==> src/rtl/sysver_reader_if.sv <==
// rtl/sysver_reader_if.sv - AXI4-lite read-channel bundle between the version reader and its slave
interface sysver_reader_if #(
    parameter int ADDR_WIDTH = 4,
    parameter int DATA_WIDTH = 32
);
    logic [ADDR_WIDTH-1:0] araddr;
    logic [2:0]            arprot;
    logic                  arvalid;
    logic                  arready;
    logic [DATA_WIDTH-1:0] rdata;
    logic [1:0]            rresp;
    logic                  rvalid;
    logic                  rready;

    modport master (
        output araddr, arprot, arvalid, rready,
        input  arready, rdata, rresp, rvalid
    );

    modport slave (
        input  araddr, arprot, arvalid, rready,
        output arready, rdata, rresp, rvalid
    );
endinterface

==> src/rtl/sysver_reader.sv <==
// rtl/sysver_reader.sv - AXI4-lite read master that snapshots FPGA_VER and BOARD into plain outputs
module sysver_reader #(
    parameter int C_M_AXI_ADDR_WIDTH = 4,
    parameter int C_M_AXI_DATA_WIDTH = 32,
    parameter int C_BASE_ADDR        = 0,
    parameter int C_AUTO_START       = 1,
    parameter int C_TIMEOUT          = 255,
    parameter int C_MAX_RETRY        = 3,
    parameter int C_BOARD_TYPE_WIDTH = 4,
    parameter int C_BOARD_REV_WIDTH  = 4
) (
    input  logic                          m_axi_aclk,
    input  logic                          m_axi_areset,
    input  logic                          start,
    sysver_reader_if.master               m_axi,
    output logic [7:0]                    ver_maj,
    output logic [7:0]                    ver_min,
    output logic [15:0]                   ver_build,
    output logic [C_BOARD_TYPE_WIDTH-1:0] board_type,
    output logic [C_BOARD_REV_WIDTH-1:0]  board_rev,
    output logic                          info_valid,
    output logic                          busy,
    output logic                          done,
    output logic                          error,
    output logic [1:0]                    err_code
);
    localparam int AW = C_M_AXI_ADDR_WIDTH;
    localparam int RW = $clog2(C_MAX_RETRY + 2);

    localparam logic [AW-1:0] ADDR_VER   = AW'(C_BASE_ADDR);
    localparam logic [AW-1:0] ADDR_BOARD = AW'(C_BASE_ADDR + 4);
    localparam logic [15:0]   TO_LAST    = 16'(C_TIMEOUT - 1);
    localparam logic [RW-1:0] RETRY_MAX  = RW'(C_MAX_RETRY);

    typedef enum logic [2:0] {IDLE, ADDR, DATA, DONE, FAIL} state_t;

    state_t         state;
    logic           idx;
    logic [RW-1:0]  retry_cnt;
    logic [15:0]    tcnt;
    logic           tpend;
    logic           auto_armed;
    logic [31:0]    shadow_ver;
    logic           tmo_now;
    logic [1:0]     fail_code;

    assign m_axi.arprot = 3'b000;

    // A response is late if the flag is already up or the count reaches the limit on this very edge
    always_comb begin
        tmo_now = tpend || (tcnt == TO_LAST);
    end

    // Failure cause for the current response; timeout outranks whatever rresp says
    always_comb begin
        fail_code = 2'b01;
        if (tmo_now) begin
            fail_code = 2'b11;
        end else if (m_axi.rresp == 2'b11) begin
            fail_code = 2'b10;
        end
    end

    // Sequencer: issues the two reads, retries, and commits both fields to the outputs in one edge
    always_ff @(posedge m_axi_aclk) begin
        if (m_axi_areset) begin
            state          <= IDLE;
            idx            <= 1'b0;
            retry_cnt      <= '0;
            tcnt           <= '0;
            tpend          <= 1'b0;
            auto_armed     <= (C_AUTO_START != 0);
            shadow_ver     <= '0;
            m_axi.araddr   <= '0;
            m_axi.arvalid  <= 1'b0;
            m_axi.rready   <= 1'b0;
            ver_maj        <= '0;
            ver_min        <= '0;
            ver_build      <= '0;
            board_type     <= '0;
            board_rev      <= '0;
            info_valid     <= 1'b0;
            busy           <= 1'b0;
            done           <= 1'b0;
            error          <= 1'b0;
            err_code       <= 2'b00;
        end else begin
            done <= 1'b0;
            if (state == ADDR || state == DATA) begin
                if (tcnt != 16'hFFFF) begin
                    tcnt <= tcnt + 16'd1;
                end
                if (tcnt == TO_LAST) begin
                    tpend <= 1'b1;
                end
            end
            case (state)
                IDLE, DONE, FAIL: begin
                    if (start || (state == IDLE && auto_armed)) begin
                        auto_armed    <= 1'b0;
                        state         <= ADDR;
                        idx           <= 1'b0;
                        retry_cnt     <= '0;
                        error         <= 1'b0;
                        err_code      <= 2'b00;
                        tcnt          <= '0;
                        tpend         <= 1'b0;
                        m_axi.arvalid <= 1'b1;
                        m_axi.araddr  <= ADDR_VER;
                        busy          <= 1'b1;
                    end
                end
                ADDR: begin
                    if (m_axi.arready) begin
                        state         <= DATA;
                        m_axi.arvalid <= 1'b0;
                        m_axi.rready  <= 1'b1;
                    end
                end
                DATA: begin
                    if (m_axi.rvalid) begin
                        m_axi.rready <= 1'b0;
                        if (m_axi.rresp == 2'b00 && !tmo_now) begin
                            if (!idx) begin
                                shadow_ver    <= m_axi.rdata[31:0];
                                idx           <= 1'b1;
                                state         <= ADDR;
                                m_axi.arvalid <= 1'b1;
                                m_axi.araddr  <= ADDR_BOARD;
                                tcnt          <= '0;
                                tpend         <= 1'b0;
                            end else begin
                                state      <= DONE;
                                busy       <= 1'b0;
                                done       <= 1'b1;
                                info_valid <= 1'b1;
                                ver_maj    <= shadow_ver[31:24];
                                ver_min    <= shadow_ver[23:16];
                                ver_build  <= shadow_ver[15:0];
                                board_type <= m_axi.rdata[16 +: C_BOARD_TYPE_WIDTH];
                                board_rev  <= m_axi.rdata[0 +: C_BOARD_REV_WIDTH];
                            end
                        end else begin
                            err_code <= fail_code;
                            if (retry_cnt < RETRY_MAX) begin
                                retry_cnt     <= retry_cnt + RW'(1);
                                state         <= ADDR;
                                m_axi.arvalid <= 1'b1;
                                m_axi.araddr  <= idx ? ADDR_BOARD : ADDR_VER;
                                tcnt          <= '0;
                                tpend         <= 1'b0;
                            end else begin
                                state      <= FAIL;
                                busy       <= 1'b0;
                                error      <= 1'b1;
                                info_valid <= 1'b0;
                            end
                        end
                    end
                end
                default: state <= IDLE;
            endcase
        end
    end
endmodule

==> src/flat_wrapper.sv <==
// flat-port wrapper written by rule: the top's interface ports become plain ports
module sysver_reader_flat 
#(
    parameter int C_M_AXI_ADDR_WIDTH = 4,
    parameter int C_M_AXI_DATA_WIDTH = 32,
    parameter int C_BASE_ADDR        = 0,
    parameter int C_AUTO_START       = 1,
    parameter int C_TIMEOUT          = 255,
    parameter int C_MAX_RETRY        = 3,
    parameter int C_BOARD_TYPE_WIDTH = 4,
    parameter int C_BOARD_REV_WIDTH  = 4
)
  (m_axi_aclk, m_axi_areset, start, ver_maj, ver_min, ver_build, board_type, board_rev, info_valid, busy, done, error, err_code, m_axi_araddr, m_axi_arprot, m_axi_arvalid, m_axi_rready, m_axi_arready, m_axi_rdata, m_axi_rresp, m_axi_rvalid);
  sysver_reader_if #(.ADDR_WIDTH(4), .DATA_WIDTH(32)) m_axi_i ();
  input  logic m_axi_aclk;
  input  logic m_axi_areset;
  input  logic start;
  output logic [7:0] ver_maj;
  output logic [7:0] ver_min;
  output logic [15:0] ver_build;
  output logic [C_BOARD_TYPE_WIDTH-1:0] board_type;
  output logic [C_BOARD_REV_WIDTH-1:0] board_rev;
  output logic info_valid;
  output logic busy;
  output logic done;
  output logic error;
  output logic [1:0] err_code;
  output wire logic [$bits(m_axi_i.araddr)-1:0] m_axi_araddr;
  output wire logic [$bits(m_axi_i.arprot)-1:0] m_axi_arprot;
  output wire logic [$bits(m_axi_i.arvalid)-1:0] m_axi_arvalid;
  output wire logic [$bits(m_axi_i.rready)-1:0] m_axi_rready;
  input wire logic [$bits(m_axi_i.arready)-1:0] m_axi_arready;
  input wire logic [$bits(m_axi_i.rdata)-1:0] m_axi_rdata;
  input wire logic [$bits(m_axi_i.rresp)-1:0] m_axi_rresp;
  input wire logic [$bits(m_axi_i.rvalid)-1:0] m_axi_rvalid;
  assign m_axi_araddr = m_axi_i.araddr;
  assign m_axi_arprot = m_axi_i.arprot;
  assign m_axi_arvalid = m_axi_i.arvalid;
  assign m_axi_rready = m_axi_i.rready;
  assign m_axi_i.arready = m_axi_arready;
  assign m_axi_i.rdata = m_axi_rdata;
  assign m_axi_i.rresp = m_axi_rresp;
  assign m_axi_i.rvalid = m_axi_rvalid;
  sysver_reader #(.C_M_AXI_ADDR_WIDTH(C_M_AXI_ADDR_WIDTH), .C_M_AXI_DATA_WIDTH(C_M_AXI_DATA_WIDTH), .C_BASE_ADDR(C_BASE_ADDR), .C_AUTO_START(C_AUTO_START), .C_TIMEOUT(C_TIMEOUT), .C_MAX_RETRY(C_MAX_RETRY), .C_BOARD_TYPE_WIDTH(C_BOARD_TYPE_WIDTH), .C_BOARD_REV_WIDTH(C_BOARD_REV_WIDTH)) u_core (.m_axi_aclk(m_axi_aclk), .m_axi_areset(m_axi_areset), .start(start), .m_axi(m_axi_i), .ver_maj(ver_maj), .ver_min(ver_min), .ver_build(ver_build), .board_type(board_type), .board_rev(board_rev), .info_valid(info_valid), .busy(busy), .done(done), .error(error), .err_code(err_code));
endmodule
==> config.mk <==
export PLATFORM = ihp-sg13g2
export DESIGN_NAME = sysver_reader_flat
export DESIGN_NICKNAME = d
export VERILOG_FILES = /design/src/rtl/sysver_reader_if.sv /design/src/rtl/sysver_reader.sv /design/src/flat_wrapper.sv
export SDC_FILE = /design/constraint.sdc
export NUM_CORES = 1
export LEC_CHECK = 0
export BUFFER_PORTS_ARGS = -buffer_cell sg13g2_buf_2
export CAP_MARGIN = 20
export CORE_ASPECT_RATIO = 1.1
export CORE_UTILIZATION = 30
export CTS_CLUSTER_DIAMETER = 40
export CTS_CLUSTER_SIZE = 6
export DETAILED_ROUTE_END_ITERATION = 7
export HOLD_SLACK_MARGIN = 0.03
export PLACE_DENSITY = 0.51
export REMOVE_ABC_BUFFERS = 1
export SLEW_MARGIN = 40
export SYNTH_ARGS = -nofsm -noshare
export SYNTH_HDL_FRONTEND = slang
export SYNTH_SLANG_ARGS = --single-unit
export TNS_END_PERCENT = 10
==> constraint.sdc <==
create_clock -name m_axi_aclk -period 3.7 [get_ports m_axi_aclk]
set_input_delay 0 -clock m_axi_aclk [delete_from_list [all_inputs] [get_ports m_axi_aclk]]
set_output_delay 0 -clock m_axi_aclk [all_outputs]
set_load 0.01 [all_outputs]
==> ihp-sg13g2_excerpts/config.mk <==
# Some lines of ihp-sg13g2/config.mk
# The design's config.mk overrides what is set with ?=.
export DONT_USE_CELLS += \
sg13g2_lgcp_1 \
sg13g2_sighold \
sg13g2_slgcp_1 \
sg13g2_dfrbp_2
export IO_PLACER_V ?= Metal2
export IO_PLACER_H ?= Metal3
export CORE_MARGIN ?= 17.5
export PLACE_DENSITY ?= 0.65
export MIN_ROUTING_LAYER    ?= Metal2
export MAX_ROUTING_LAYER    ?= Metal5
==> ihp-sg13g2_excerpts/tech.lef <==
# Some lines of ihp-sg13g2/lef/sg13g2_tech.lef
LAYER Metal2
  TYPE ROUTING ;
  DIRECTION VERTICAL ;
  PITCH 0.48 ;
  WIDTH 0.20 ;
END Metal2
LAYER Metal3
  TYPE ROUTING ;
  DIRECTION HORIZONTAL ;
  PITCH 0.42 ;
  WIDTH 0.20 ;
END Metal3
LAYER Metal4
  TYPE ROUTING ;
  DIRECTION VERTICAL ;
  PITCH 0.48 ;
  WIDTH 0.20 ;
END Metal4
LAYER Metal5
  TYPE ROUTING ;
  DIRECTION HORIZONTAL ;
  PITCH 0.42 ;
  WIDTH 0.20 ;
END Metal5
# Some lines of ihp-sg13g2/lef/sg13g2_stdcell.lef
SITE CoreSite
  CLASS CORE ;
  SIZE 0.48 BY 3.78 ;
END CoreSite
==> ihp-sg13g2_excerpts/setRC.tcl <==
# Some lines of ihp-sg13g2/setRC.tcl
# kohm/um and pF/um, for estimates until the routed wires are extracted.
set_layer_rc -layer Metal2 -resistance 2.53519E-03 -capacitance 1.69121E-04
set_layer_rc -layer Metal3 -resistance 1.54329E-03 -capacitance 1.82832E-04
set_layer_rc -layer Metal4 -resistance 6.31424E-04 -capacitance 1.66454E-04
set_layer_rc -layer Metal5 -resistance 6.84051E-04 -capacitance 8.57431E-05
set_wire_rc -signal -resistance 2.07259E-03 -capacitance 1.73072E-04
set_wire_rc -clock -resistance 2.48603E-03 -capacitance 1.44812E-04
==> ihp-sg13g2_excerpts/cells.lib <==
/* Parts of the Liberty data used for synthesis and timing (excerpt, values as in the source). It
   holds, for a selection of cell families, the type with the most instances after synthesis of run
   1. It also covers part of the worst setup path after layout of run 1. Some of that path's arcs
   have their delay table, with only the index points near the path's slews and loads. Further
   tables are examples, with their first few index points only. Other cells, attributes and tables
   are omitted. */
/* ihp-sg13g2/lib/sg13g2_stdcell_typ_1p20V_25C.lib */
library (sg13g2_stdcell_typ_1p20V_25C) {
  delay_model : table_lookup;
  capacitive_load_unit (1,pf);
  leakage_power_unit : "1pW";
  time_unit : "1ns";
  voltage_unit : "1V";
  input_threshold_pct_fall : 50;
  input_threshold_pct_rise : 50;
  nom_temperature : 25;
  nom_voltage : 1.2;
  output_threshold_pct_fall : 50;
  output_threshold_pct_rise : 50;
  slew_lower_threshold_pct_fall : 20;
  slew_lower_threshold_pct_rise : 20;
  slew_upper_threshold_pct_fall : 80;
  slew_upper_threshold_pct_rise : 80;
  operating_conditions (sg13g2_stdcell_typ_1p20V_25C) {
    process : 1;
    temperature : 25;
    voltage : 1.2;
  }
  power_lut_template (POWER_7x7ds1) {
    variable_1 : input_transition_time;
    variable_2 : total_output_net_capacitance;
  }
  lu_table_template (TIMING_DELAY_7x7ds1) {
    variable_1 : input_net_transition;
    variable_2 : total_output_net_capacitance;
  }
  power_lut_template (passive_POWER_7x1ds1) {
    variable_1 : input_transition_time;
  }
  cell (sg13g2_a21oi_1) {
    area : 9.072;
    cell_leakage_power : 114.477;
    pin (Y) {
      direction : "output";
      function : "!((A1*A2)+B1)";
    }
    pin (A1) {
      direction : "input";
      capacitance : 0.00301392;
    }
    pin (A2) {
      direction : "input";
      capacitance : 0.00304949;
    }
    pin (B1) {
      direction : "input";
      capacitance : 0.00287829;
    }
  }
  cell (sg13g2_and3_2) {
    area : 12.7008;
    pin (X) {
      direction : "output";
      function : "(A*B*C)";
      timing () {
        related_pin : "C";
        timing_sense : positive_unate;
        timing_type : combinational;
        cell_rise (TIMING_DELAY_7x7ds1) {
          index_1 ("0.0186, 0.0966");
          index_2 ("0.001, 0.0468");
          values ( \
            "0.125011, 0.213921", \
            "0.155033, 0.24422" \
          );
        }
      }
    }
    pin (A) {
      direction : "input";
      capacitance : 0.00255446;
    }
    pin (B) {
      direction : "input";
      capacitance : 0.00252396;
    }
    pin (C) {
      direction : "input";
      capacitance : 0.00252784;
    }
  }
  cell (sg13g2_buf_1) {
    area : 7.2576;
    pin (X) {
      direction : "output";
      function : "A";
      timing () {
        related_pin : "A";
        timing_sense : positive_unate;
        timing_type : combinational;
        cell_rise (TIMING_DELAY_7x7ds1) {
          index_1 ("0.174, 0.3294");
          index_2 ("0.0234, 0.039, 0.0648, 0.108");
          values ( \
            "0.170779, 0.214343, 0.286279, 0.406452", \
            "0.202704, 0.246186, 0.317797, 0.437829" \
          );
        }
      }
    }
    pin (A) {
      direction : "input";
      capacitance : 0.00226339;
    }
  }
  cell (sg13g2_dfrbpq_1) {
    area : 48.9888;
    cell_leakage_power : 510.516;
    pin (Q) {
      direction : "output";
      function : "IQ";
      timing () {
        related_pin : "CLK";
        timing_sense : non_unate;
        timing_type : rising_edge;
        cell_rise (TIMING_DELAY_7x7ds1) {
          index_1 ("0.0186, 0.0966");
          index_2 ("0.001, 0.0234");
          values ( \
            "0.156312, 0.221556", \
            "0.193883, 0.259702" \
          );
        }
      }
    }
    pin (CLK) {
      direction : "input";
      capacitance : 0.00276968;
      internal_power () {
        rise_power (passive_POWER_7x1ds1) {
          index_1 ("0.0186, 0.0966");
          values ( \
            "0.0110468, 0.0106605" \
          );
        }
      }
    }
    pin (D) {
      direction : "input";
      capacitance : 0.00141962;
    }
    pin (RESET_B) {
      direction : "input";
      capacitance : 0.00508666;
    }
    ff (IQ,IQN) {
      clear : "RESET_B'";
      clocked_on : "CLK";
      next_state : "D";
    }
  }
  cell (sg13g2_nand2_1) {
    area : 7.2576;
    cell_leakage_power : 81.2456;
    pin (Y) {
      direction : "output";
      function : "!(A*B)";
      internal_power () {
        related_pin : "B";
        rise_power (POWER_7x7ds1) {
          index_1 ("0.0186, 0.0966, 0.174");
          index_2 ("0.001, 0.0234");
          values ( \
            "0.00191815, 0.00206323", \
            "0.00176814, 0.00192937", \
            "0.00188254, 0.00186873" \
          );
        }
      }
    }
    pin (A) {
      direction : "input";
      capacitance : 0.00288593;
    }
    pin (B) {
      direction : "input";
      capacitance : 0.00297812;
    }
  }
  cell (sg13g2_nand2_2) {
    area : 10.8864;
    pin (Y) {
      direction : "output";
      function : "!(A*B)";
      timing () {
        related_pin : "B";
        timing_sense : negative_unate;
        timing_type : combinational;
        cell_fall (TIMING_DELAY_7x7ds1) {
          index_1 ("0.174, 0.3294");
          index_2 ("0.001, 0.0468");
          values ( \
            "0.0707263, 0.201703", \
            "0.0874377, 0.253501" \
          );
        }
      }
    }
    pin (A) {
      direction : "input";
      capacitance : 0.00559162;
    }
    pin (B) {
      direction : "input";
      capacitance : 0.00571313;
    }
  }
  cell (sg13g2_nor2_1) {
    area : 7.2576;
    cell_leakage_power : 82.9235;
    pin (Y) {
      direction : "output";
      function : "!(A+B)";
    }
    pin (A) {
      direction : "input";
      capacitance : 0.00304068;
    }
    pin (B) {
      direction : "input";
      capacitance : 0.00291906;
    }
  }
  cell (sg13g2_or2_1) {
    area : 9.072;
    pin (X) {
      direction : "output";
      function : "(A+B)";
      timing () {
        related_pin : "A";
        timing_sense : positive_unate;
        timing_type : combinational;
        cell_rise (TIMING_DELAY_7x7ds1) {
          index_1 ("0.174, 0.3294, 0.6408");
          index_2 ("0.0648, 0.108");
          values ( \
            "0.299867, 0.419418", \
            "0.336617, 0.45612", \
            "0.389313, 0.508599" \
          );
        }
      }
    }
    pin (A) {
      direction : "input";
      capacitance : 0.00246875;
    }
    pin (B) {
      direction : "input";
      capacitance : 0.00229712;
    }
  }
}
# Use of the excerpt's cells after synthesis of run 1
[synth_cells_by_type]
columns = ["cell", "n", "area_um2"]
rows = [
  ["dfrbpq_1", 106, 5192.8],
  ["nand2_1", 85, 616.9],
  ["nand2_2", 70, 762.0],
  ["a21oi_1", 52, 471.7],
  ["nor2_1", 24, 174.2],
  ["buf_1", 20, 145.2],
  ["or2_1", 4, 36.3],
  ["and3_2", 1, 12.7],
  ["other types (30)", 186, 2472.8],
  ["all cells", 548, 9884.7],
]

# Cell delays on the worst setup path of the routed design of run 1
# With extracted wires. A load is pins plus wire; the timer also models wire resistance, so a delay can differ from the table's value at that load.
[layout_path_start]
path_type = "register -> register"
launch_clock_arrival_ns = 0.2959
[layout_arcs]
columns = ["cell", "pins", "edge_in_out", "input_wire_delay_ns", "input_transition_ns", "output_load_pF", "cell_delay_ns", "out_arrival_ns"]
rows = [
  ["dfrbpq_1", "CLK -> Q", "rise -> rise", 0.0000, 0.0297, 0.0145, 0.2011, 0.4970],
  ["and3_2", "C -> X", "rise -> rise", 0.0001, 0.0675, 0.0148, 0.1706, 0.6677],
  ["nand4_1", "C -> Y", "rise -> fall", 0.0001, 0.0547, 0.0244, 0.2786, 0.9464],
  ["o21ai_1", "A2 -> Y", "fall -> rise", 0.0004, 0.2898, 0.0186, 0.2913, 1.2380],
  ["or2_1", "A -> X", "rise -> rise", 0.0002, 0.2472, 0.0730, 0.3389, 1.5772],
  ["buf_1", "A -> X", "rise -> rise", 0.0012, 0.2992, 0.0499, 0.2697, 1.8481],
  ["buf_1", "A -> X", "rise -> rise", 0.0004, 0.2084, 0.0617, 0.2839, 2.1324],
  ["nand2_2", "B -> Y", "rise -> fall", 0.0006, 0.2552, 0.0083, 0.1033, 2.2362],
  ["a21oi_2", "A2 -> Y", "fall -> rise", 0.0001, 0.0623, 0.0044, 0.0766, 2.3129],
]
[layout_capture]
arrival_time_ns = 2.3130
required_time_ns = 3.8688
path_slack_ns = 1.5559

==> results of run 1 <==
==> routing by layer <==
metal	part of all wire (%)	global-route usage, %	wire, µm	up-vias
Metal1	-	-	-	2279
Metal2	53	13.5	10200	1855
Metal3	44	9.23	8450	64
Metal4	2.1	0	407	0
Metal5	0	0	0	-
==> cell usage in the layout, fill, tap and decap left out <==
master,n
a21o_1,2
a21oi_1,52
a21oi_2,50
a221oi_1,2
a22oi_1,5
and2_1,9
and3_1,6
and3_2,1
and4_1,7
buf_1,38
buf_16,16
buf_2,87
buf_8,1
dfrbpq_1,106
dlygate4sd3_1,37
inv_1,17
mux2_1,2
nand2_1,85
nand2_2,70
nand2b_1,11
nand2b_2,1
nand3_1,2
nand4_1,2
nor2_1,24
nor2_2,2
nor2b_1,3
nor3_1,14
nor3_2,1
nor4_1,3
nor4_2,3
o21ai_1,10
or2_1,4
or3_1,2
or4_1,1
tiehi,106
tielo,6
xnor2_1,4
xor2_1,4
==> sequential cells by signal, indices dropped and copies added, names as in the netlist, 2 cells and up <==
name	count
u_core.retry_cnt	3
u_core.state	3
u_core.ver_min	8
u_core.board_type	4
u_core.err_code	2
u_core.ver_build	16
u_core.shadow_ver	32
u_core.board_rev	4
u_core.tcnt	16
u_core.ver_maj	8
==> timing repair <==
| action | in CTS | in global routing |
|---|---|---|
| resized for setup | 0 | 0 |
| endpoints found under the hold margin | 46 | 0 |
| hold buffers | 37 | 0 |
==> metrics by stage <==
stage	util, %	instances
detailed placement	34.5	736
global placement	34.5	736
CTS	38.8	796
floorplan	-	611
finish	38.8	796
global route	38.8	796
==> critical path, cell delays in order (launching register included) <==
cell and delay, ns:
dfrbpq_1 0.20, and3_2 0.17, nand4_1 0.28, o21ai_1 0.29, or2_1 0.34, buf_1 0.27
buf_1 0.28, nand2_2 0.10, a21oi_2 0.08
==> final cells by class <==
type                            instances  share of cell area, %
Timing Repair Buffer                  162                   13.4
Sequential cell                       106                   41.8
Tie cell                              112                   6.55
Inverter                               11                  0.482
Clock inverter                          6                  0.263
Clock buffer                           17                   6.04
Multi-Input combinational cell        382                   31.4
==> worst min-delay path by stage <==
stage | from | end | slack (ns) | depth (start not counted)
final | start | u_core.auto_armed | 0.08 | 3
after global placement | m_axi_rdata[13] | u_core.shadow_ver[13] | 0.17 | 3
after detailed placement | m_axi_rdata[7] | u_core.shadow_ver[7] | 0.17 | 3
after floorplan | m_axi_areset | u_core.board_type[0] | 0.05 | 1
after CTS | start | u_core.auto_armed | 0.06 | 3
after global routing | start | u_core.auto_armed | 0.09 | 3
==> cells by family after synthesis <==
logic type	share of synthesized area, %
and+or+nand+nor	23.7
AOI/OAI and AO/OA	14.1
DFF	52.5
buffers and inverters	7.91
xor gates and xnor gates	1.17
muxes	0.367
other	0.147
==> power groups by stage <==
stage	Combinational, mW	Sequential, mW	Clock (mW)
after global placement	0.221	1.64	0
after global routing	0.282	1.62	1.05
after detailed placement	0.227	1.64	0
after CTS	0.252	1.62	1.01
after floorplan	0.135	1.64	0
final	0.251	1.62	0.984
==> run metrics, run 1 <==
status=complete, but fails checks; failing checks=fanout limit; worst clock skew=approximately 0.0038 ns; total grt overflow=0; DR vias/cell=5.27; Clock H-tree levels=4; I/O pin total=94; clock slew at reported path FFs=0.03 ns; via count=between 4,000 and 5,000; Switching Share=17.3%; synth cell count leaders=dfrbpq_1 (106), nand2_1 (85), nand2_2 (70); NetSw=between 400 and 500 µW; Worst Setup EP=u_core.ver_maj[6]; Pre-antenna DRT Iters=4; Final Hold Vio Count=0; total CTS buffers=17; Final Cycle Share=between 50% and 60%; flop2flop setup slack=1.56 ns; mapped cell area=about 0.0099 mm²; Yosys Warn Count=1; die width=208 µm; total power=2.86 mW; DRC Markers=0; Final ANT Viol Nets=0; Total Routing Usage GR=approximately 5.6%; initial antenna violation count=0; launch point of the critical path=u_core.tcnt[1]; first-pass GRT wire length=between 30,000 and 40,000 µm; chip height=between 200 and 250 µm; f_max=about 470 MHz; Crit Reg-Reg Endpoint=u_core.ver_maj[6]; area delta synth->final=25.6%; largest net degree at the start of global routing=17; r2r worst-path depth=8; core area=0.0320 mm²; Flop pwr share=around 57%; Setup-failing EPs final=0; clock root buffer=buf_8; Fin Hold WS=approximately 0.08 ns; Fill cells=2,029; Seq/Total Area, Yosys=52.5%; Initial Util=about 31%; max-capacitance violation count=0; Slew headroom=between 80 and 90%; leakage power=1290 nW; Final Cell Area=0.0124 mm²; worst r2r src=u_core.tcnt[1]; total area of sequential cells=slightly above 0.005 mm²; Cell Pwr Density=230 mW/mm²; syn avg cell area=18.0 µm²; Crit path required time=a little under 4 ns; pre-CTS setup slack=roughly 1.6 ns; antenna cell count=0; Synth top area share=52.5%; Area contributors post-synth=dfrbpq_1 (53%), nand2_2 (7.7%), a21oi_2 (7.3%); Port Buffers=87; most numerous cell in the Yosys netlist=dfrbpq_1; RSZ-0062 raised after global routing=no; DP HPWL=between 15,000 and 20,000 µm; NumNets Final=831; crit-path max FO=8; initial DRC count=156; Critical Path Sink Type=flip-flop; Top FF cell, synth=dfrbpq_1; Final WS setup=around 1.6 ns; pins over their fanout limit=1; setup TNS=0 ns; HP Class=input pin to flip-flop; clk buf depth=2; Die Area=approximately 0.047 mm²; drt wl/cell=between 20 and 25 µm; #FFs+latches synth=106; area leader, netlist=dfrbpq_1; # Taps=0; post-CTS setup repair buffer count=0; Final min period=approximately 2.1 ns; layout cell share with drive strength beyond 1=29.1%; Syn Inst Count=548; Unique masters post-synth=38; crit path launch type=flip-flop; vias in the first global route=approximately 4,600; Clk pwr share=about a third; worst slew pin tran=roughly 0.38 ns; Pint=roughly 2.4 mW; Sink Count=between 100 and 150; worst skew pair latency=roughly 0.3 ns; crit path kind=flip-flop to flip-flop; Slew Limit Fails=0; peak supply drop=approximately 2.4 mV; CTS tree=built; Placer Congestion=around 0.56; Comb power frac=under 10%; Crit path arrival time=2.31 ns; Multi-input gate area=0.00390 mm²; area of placed instances=0.0110 mm²; FP Rows=between 40 and 50; final WL=19,000 µm
(Power assumes the default switching activity.)
==> run 2: changes to the inputs <==
--- a/config.mk
+++ b/config.mk
@@ -5,6 +5,7 @@
 export SDC_FILE = /design/constraint.sdc
 export NUM_CORES = 1
 export LEC_CHECK = 0
+export ABC_AREA = 1
 export BUFFER_PORTS_ARGS = -buffer_cell sg13g2_buf_2
 export CAP_MARGIN = 20
 export CORE_ASPECT_RATIO = 1.1
@@ -13,7 +14,7 @@
 export CTS_CLUSTER_SIZE = 6
 export DETAILED_ROUTE_END_ITERATION = 7
 export HOLD_SLACK_MARGIN = 0.03
-export PLACE_DENSITY = 0.51
+export PLACE_DENSITY = 0.53
 export REMOVE_ABC_BUFFERS = 1
 export SLEW_MARGIN = 40
 export SYNTH_ARGS = -nofsm -noshare
==> constraint.sdc (replaced) <==
create_clock -name m_axi_aclk -period 1.81 [get_ports m_axi_aclk]
set_input_delay 0 -clock m_axi_aclk [delete_from_list [all_inputs] [get_ports m_axi_aclk]]
set_output_delay 0 -clock m_axi_aclk [all_outputs]
set_load 0.01 [all_outputs]
==> run metrics, run 2 <==
status=complete, but fails checks; failing checks=fanout limit; DP HPWL=14,200 µm; CTS tree=built; mux contribution to synthesized area=0%; setup TNS=0 ns; post-synthesis xor/xnor area fraction=1.20%; via count=about 4,200; Cell Pwr Density=around 500 mW/mm²; initial DRC count=roughly 150; Crit Reg-Reg Endpoint=u_core.board_type[1]; Crit path required time=between 1.5 and 2 ns; most numerous cell in the Yosys netlist=dfrbpq_1; placed instance count=776; Die Area=around 0.046 mm²; # Taps=0; worst slew pin tran=0.307 ns; total grt overflow=0; Multi-input gate area=~0.0035 mm²; first-pass GRT wire length=28,600 µm; clock slew at reported path FFs=roughly 0.030 ns; core area=roughly 0.032 mm²; pins over their fanout limit=1; area leader, netlist=dfrbpq_1; final WL=18,200 µm; #FFs+latches synth=between 100 and 150; Crit path arrival time=about 1.7 ns; initial antenna violation count=0; Final ANT Viol Nets=0; r2r worst-path depth=13; Pre-antenna DRT Iters=4; Placer Congestion=0.483; Seq/Total Area, Yosys=between 50% and 60%; Syn Inst Count=between 500 and 600; Fill cells=about 2,000; Final Hold Vio Count=0; Slew Limit Fails=0; HP Class=input pin to flip-flop; flop2flop setup slack=around 0.3 ns; die width=~210 µm; area delta synth->final=28.8%; FP Rows=49; f_max=665 MHz; crit path kind=flip-flop to flip-flop; Yosys Warn Count=1; Initial Util=a little under a third; # hold bufs at CTS=37; Final Cell Area=~0.012 mm²; worst hold path depth=4; Clock H-tree levels=4; RSZ-0062 raised after global routing=no; hold wc startpoint=start; Critical Path Sink Type=flip-flop; chip height=223 µm; drt wl/cell=about 22 µm; fraction of the mapped netlist area in compound gates=between 15 and 20%; DRC Markers=0; pre-CTS setup slack=roughly 0.28 ns; most frequent cells in the layout=dfrbpq_1 (106), tiehi (106), buf_2 (91); largest net degree at the start of global routing=17; I/O pin total=94; Metal3 wire len=8580 µm; Slew headroom=between 80% and 90%; worst skew pair latency=around 0.3 ns; Final min period=1.50 ns; synth cell count leaders=dfrbpq_1 (106), inv_1 (60), a21oi_1 (58); total area of sequential cells=a little over 0.005 mm²; area of placed instances=around 0.011 mm²; Sink Count=between 100 and 150; Synth top area share=53.7%; max FFs per register=32; post-CTS setup repair buffer count=0; max-capacitance violation count=0; Finished Layout Cells=836; syn avg cell area=about 17 µm²; Top FF cell, synth=dfrbpq_1; NumNets Final=871; Port Buffers=87; Final WS setup=slightly above 0.3 ns; Metal4 WL=96 µm; vias in the first global route=4,504; cts repair resizes=0; final core occ=about 39%; Total Routing Usage GR=5.42%; Area contributors post-synth=dfrbpq_1 (54%), a21oi_2 (5.8%), nand2_2 (5.6%); total CTS buffers=17; Unique masters post-synth=31; Simple-Gate Fraction of Synth Area=19.4%; clock root buffer=buf_8; leakage power=1260 nW; clk buf depth=2; worst r2r src=u_core.tcnt[4]; crit-path max FO=8; Worst Hold Path EP=u_core.busy; Biggest register=u_core.shadow_ver; launch point of the critical path=u_core.tcnt[4]; Setup-failing EPs final=0; crit path launch type=flip-flop; antenna cell count=0; layout cell share with drive strength beyond 1=about a quarter; mapped cell area=0.00968 mm²; WL Metal2=around 9600 µm; DR vias/cell=around 5.0; Final Cycle Share=approximately 83%; largest registers=u_core.shadow_ver (32), u_core.tcnt (16), u_core.ver_build (16); peak supply drop=roughly 6.4 mV; worst clock skew=0.00307 ns; largest family of logic cells by synthesized area=simple AND/OR/NAND/NOR gates
[run 2: power by group]
part	switching [mW]	total, mW	internal (mW)
Clock	0.688	2.02	1.33
Sequential	0.0695	3.47	3.40
Combinational	0.540	0.856	0.316
Total	1.30	6.35	5.05
[run 2: final cells by class]
class / instances / share of cell area [%]
repair buffers: 173 / 14.3
flip-flops and latches: 106 / 41.7
clock inverters: 6 / 0.262
inverters: 66 / 3.00
clock buffers: 17 / 6.01
multi-input cells: 356 / 28.3
tie cells: 112 / 6.52
[run 2: how the worst max path moves through the flow]
stage | slack, ns | end
floorplan | -0.32 | u_core.ver_build[11]
global placement | 0.26 | u_core.tcnt[15]
detailed placement | 0.28 | u_core.board_type[1]
CTS | 0.28 | u_core.board_type[1]
global route | 0.13 | u_core.tcnt[15]
finish | 0.31 | u_core.board_type[1]
[run 2: cells by family (layout without fill, tap and decap cells)]
group	after synthesis	in the layout
and+or+nand+nor	204	204
AOI/OAI and AO/OA	144	144
DFF	106	106
buffers and inverters	106	262
xor gates and xnor gates	8	8
other	2	112
[run 2: per-stage QoR]
stage | power (mW) | hold slack [ns]
2_1_floorplan | 4.02 | 0.0499
3_3_place_gp | 4.32 | 0.208
3_5_place_dp | 4.32 | 0.208
4_1_cts | 6.41 | 0.0371
5_1_grt | 6.60 | 0.0441
6_report | 6.35 | 0.0468
[run 2: routing by layer]
metal   vias up  part of all wire, %  global-route usage [%]
Metal1     2359                    -                       -
Metal2     1801                   52                    12.6
Metal3       20                   47                    9.30
Metal4        0                 0.53                       0
Metal5        -                    0                       0
[run 2: worst max-delay path: stages (launching register included)]
cell	delay [ns]
dfrbpq_1	0.20
nand2_2	0.05
inv_2	0.03
nand2_2	0.05
nor2_2	0.04
nand2_2	0.04
nand3_1	0.18
nor2_2	0.10
inv_2	0.06
nor2_2	0.09
buf_2	0.13
buf_1	0.19
nand3_1	0.13
a21oi_2	0.09
==> run 3: changes to the inputs <==
--- a/config.mk
+++ b/config.mk
@@ -14,7 +14,7 @@
 export CTS_CLUSTER_SIZE = 6
 export DETAILED_ROUTE_END_ITERATION = 7
 export HOLD_SLACK_MARGIN = 0.03
-export PLACE_DENSITY = 0.53
+export PLACE_DENSITY = 0.51
 export REMOVE_ABC_BUFFERS = 1
 export SLEW_MARGIN = 40
 export SYNTH_ARGS = -nofsm -noshare
==> constraint.sdc (replaced) <==
create_clock -name m_axi_aclk -period 1.49 [get_ports m_axi_aclk]
set_input_delay 0 -clock m_axi_aclk [delete_from_list [all_inputs] [get_ports m_axi_aclk]]
set_output_delay 0 -clock m_axi_aclk [all_outputs]
set_load 0.01 [all_outputs]
==> run metrics, run 3 (synthesis results as in run 2) <==
Placer Congestion=just under 0.5; leakage power=~1200 nW; Pre-antenna DRT Iters=4; Biggest register=u_core.shadow_ver; setup TNS=0 ns; largest registers=u_core.shadow_ver (32), u_core.tcnt (16), u_core.ver_build (16); CTS tree=built; most frequent cells in the layout=tiehi (106), dfrbpq_1 (98), buf_2 (94); via count=4,251; Port Buffers=between 80 and 90; DRC Markers=0; layout cell share with drive strength beyond 1=approximately 29%; first-pass GRT wire length=~29,000 µm; WL Metal2=9670 µm; clock slew at reported path FFs=0.03 ns; total grt overflow=0; peak supply drop=between 8 and 9 mV; total CTS buffers=17; Initial Util=30.6%; Setup-failing EPs final=0; Metal4 WL=105 µm; DR vias/cell=approximately 5; worst skew pair latency=0.30 ns; Final Cycle Share=approximately 94%; Die Area=between 0.04 and 0.05 mm²; final WL=approximately 18,000 µm; max FFs per register=32; Cell Pwr Density=608 mW/mm²; Clock H-tree levels=4; total area of sequential cells=0.00521 mm²; Final Hold Vio Count=0; failing checks=fanout limit; DP HPWL=about 15,000 µm; Final ANT Viol Nets=0; die width=206 µm; status=complete, but fails checks; Slew Limit Fails=0; drt wl/cell=21.7 µm; Fill cells=1,996; Final min period=roughly 1.4 ns; area delta synth->final=32.1%; Final Cell Area=approximately 0.013 mm²; HP Class=input pin to flip-flop; Metal4 GRT Util=0.0282%; initial DRC count=roughly 160; f_max=between 700 and 800 MHz; core area=approximately 0.032 mm²; max-capacitance violation count=0; Total Routing Usage GR=5.45%; FP Rows=49; Crit path required time=~1.7 ns; crit path launch type=flip-flop; GR peak layer=Metal2; pins over their fanout limit=1; clk buf depth=2; initial antenna violation count=0; RSZ-0062 raised after global routing=yes; vias in the first global route=4,660; clock root buffer=buf_8; NumNets Final=slightly below 900; # Taps=0; I/O pin total=94; area of placed instances=between 0.01 and 0.015 mm²; largest net degree at the start of global routing=17; Slew headroom=around nine tenths; antenna cell count=0; most common cell after layout, fill and taps aside=tiehi; crit-path max FO=8; Global Route Metal3 Usage=under 10%; total power=roughly 7.8 mW; Crit path arrival time=~1.6 ns; crit path kind=flip-flop to flip-flop; Critical Path Sink Type=flip-flop; Sink Count=106; worst slew pin tran=~0.28 ns; Fin Hold WS=about 0.27 ns; chip height=between 200 and 250 µm; Metal2 Use GR=between 10% and 20%; Metal3 wire len=just under 9000 µm; worst clock skew=between 0.005 and 0.006 ns; Multi-input gate area=around 0.0035 mm²
==> run 3: cell types whose count changed in the layout (fill, tap and decap cells not counted), sizes merged <==
| cell | previous run | this run |
|---|---|---|
| dlygate4sd3 | 37 | 38 |
| buf | 153 | 167 |
==> run 3: area by class of cell <==
class	count	area share [%]
flip-flops and latches	106	40.7
multi-input cells	356	27.6
repair buffers	188	16.3
tie cells	112	6.36
clock buffers	17	5.86
inverters	66	2.92
clock inverters	6	0.255
==> run 3: metrics by stage <==
step | instances | util (%) | worst slack [ns]
floorplan | 640 | - | -0.636
global placement | 779 | 35.3 | 0.0639
detailed placement | 779 | 35.3 | 0.0649
CTS | 840 | 39.8 | 0.0536
global route | 851 | 40.4 | -0.0289
finish | 851 | 40.4 | 0.0893
==> run 3: final timing paths <==
check | start | end | slack (ns) | cells past startpoint
worst min register to register | u_core.retry_cnt[2] | u_core.retry_cnt[2] | 0.28 | 1
worst max register to register | u_core.tcnt[9] | u_core.board_rev[0] | 0.09 | 14
worst min-delay path | m_axi_rdata[25] | u_core.shadow_ver[25] | 0.27 | 4
worst max-delay path | u_core.tcnt[9] | u_core.board_rev[0] | 0.09 | 14
==> run 3: report_power, final <==
part	switching, mW	total [mW]	internal, mW
logic	0.679	1.11	0.427
registers	0.0866	4.22	4.13
clock network	0.833	2.45	1.62
==> run 3: timing repair <==
| action | 4_1_cts | 5_1_grt |
|---|---|---|
| gates resized for setup | 0 | 22 |
| setup buffers | 0 | 11 |
| hold buffers | 38 | 0 |
| setup endpoints to repair | 0 | 73 |
| endpoints found under the hold margin | 49 | 0 |
==> run 3: layer usage <==
metal / vias up / part of all wire [%]
Metal5: - / 0.022
Metal4: 2 / 0.57
Metal3: 27 / 47
Metal2: 1837 / 52
Metal1: 2385 / -
==> run 3: critical path: stages, from the launching register on <==
cell and delay (ns):
dfrbpq_1 0.22, nor2_1 0.06, nand2_1 0.04, nor2_1 0.05, nand2_2 0.05, nand3_1 0.11
nor2_2 0.10, inv_2 0.05, nor2_2 0.14, nand2_2 0.13, buf_8 0.12, buf_8 0.08
buf_16 0.07, nand2_2 0.03, a21oi_2 0.05
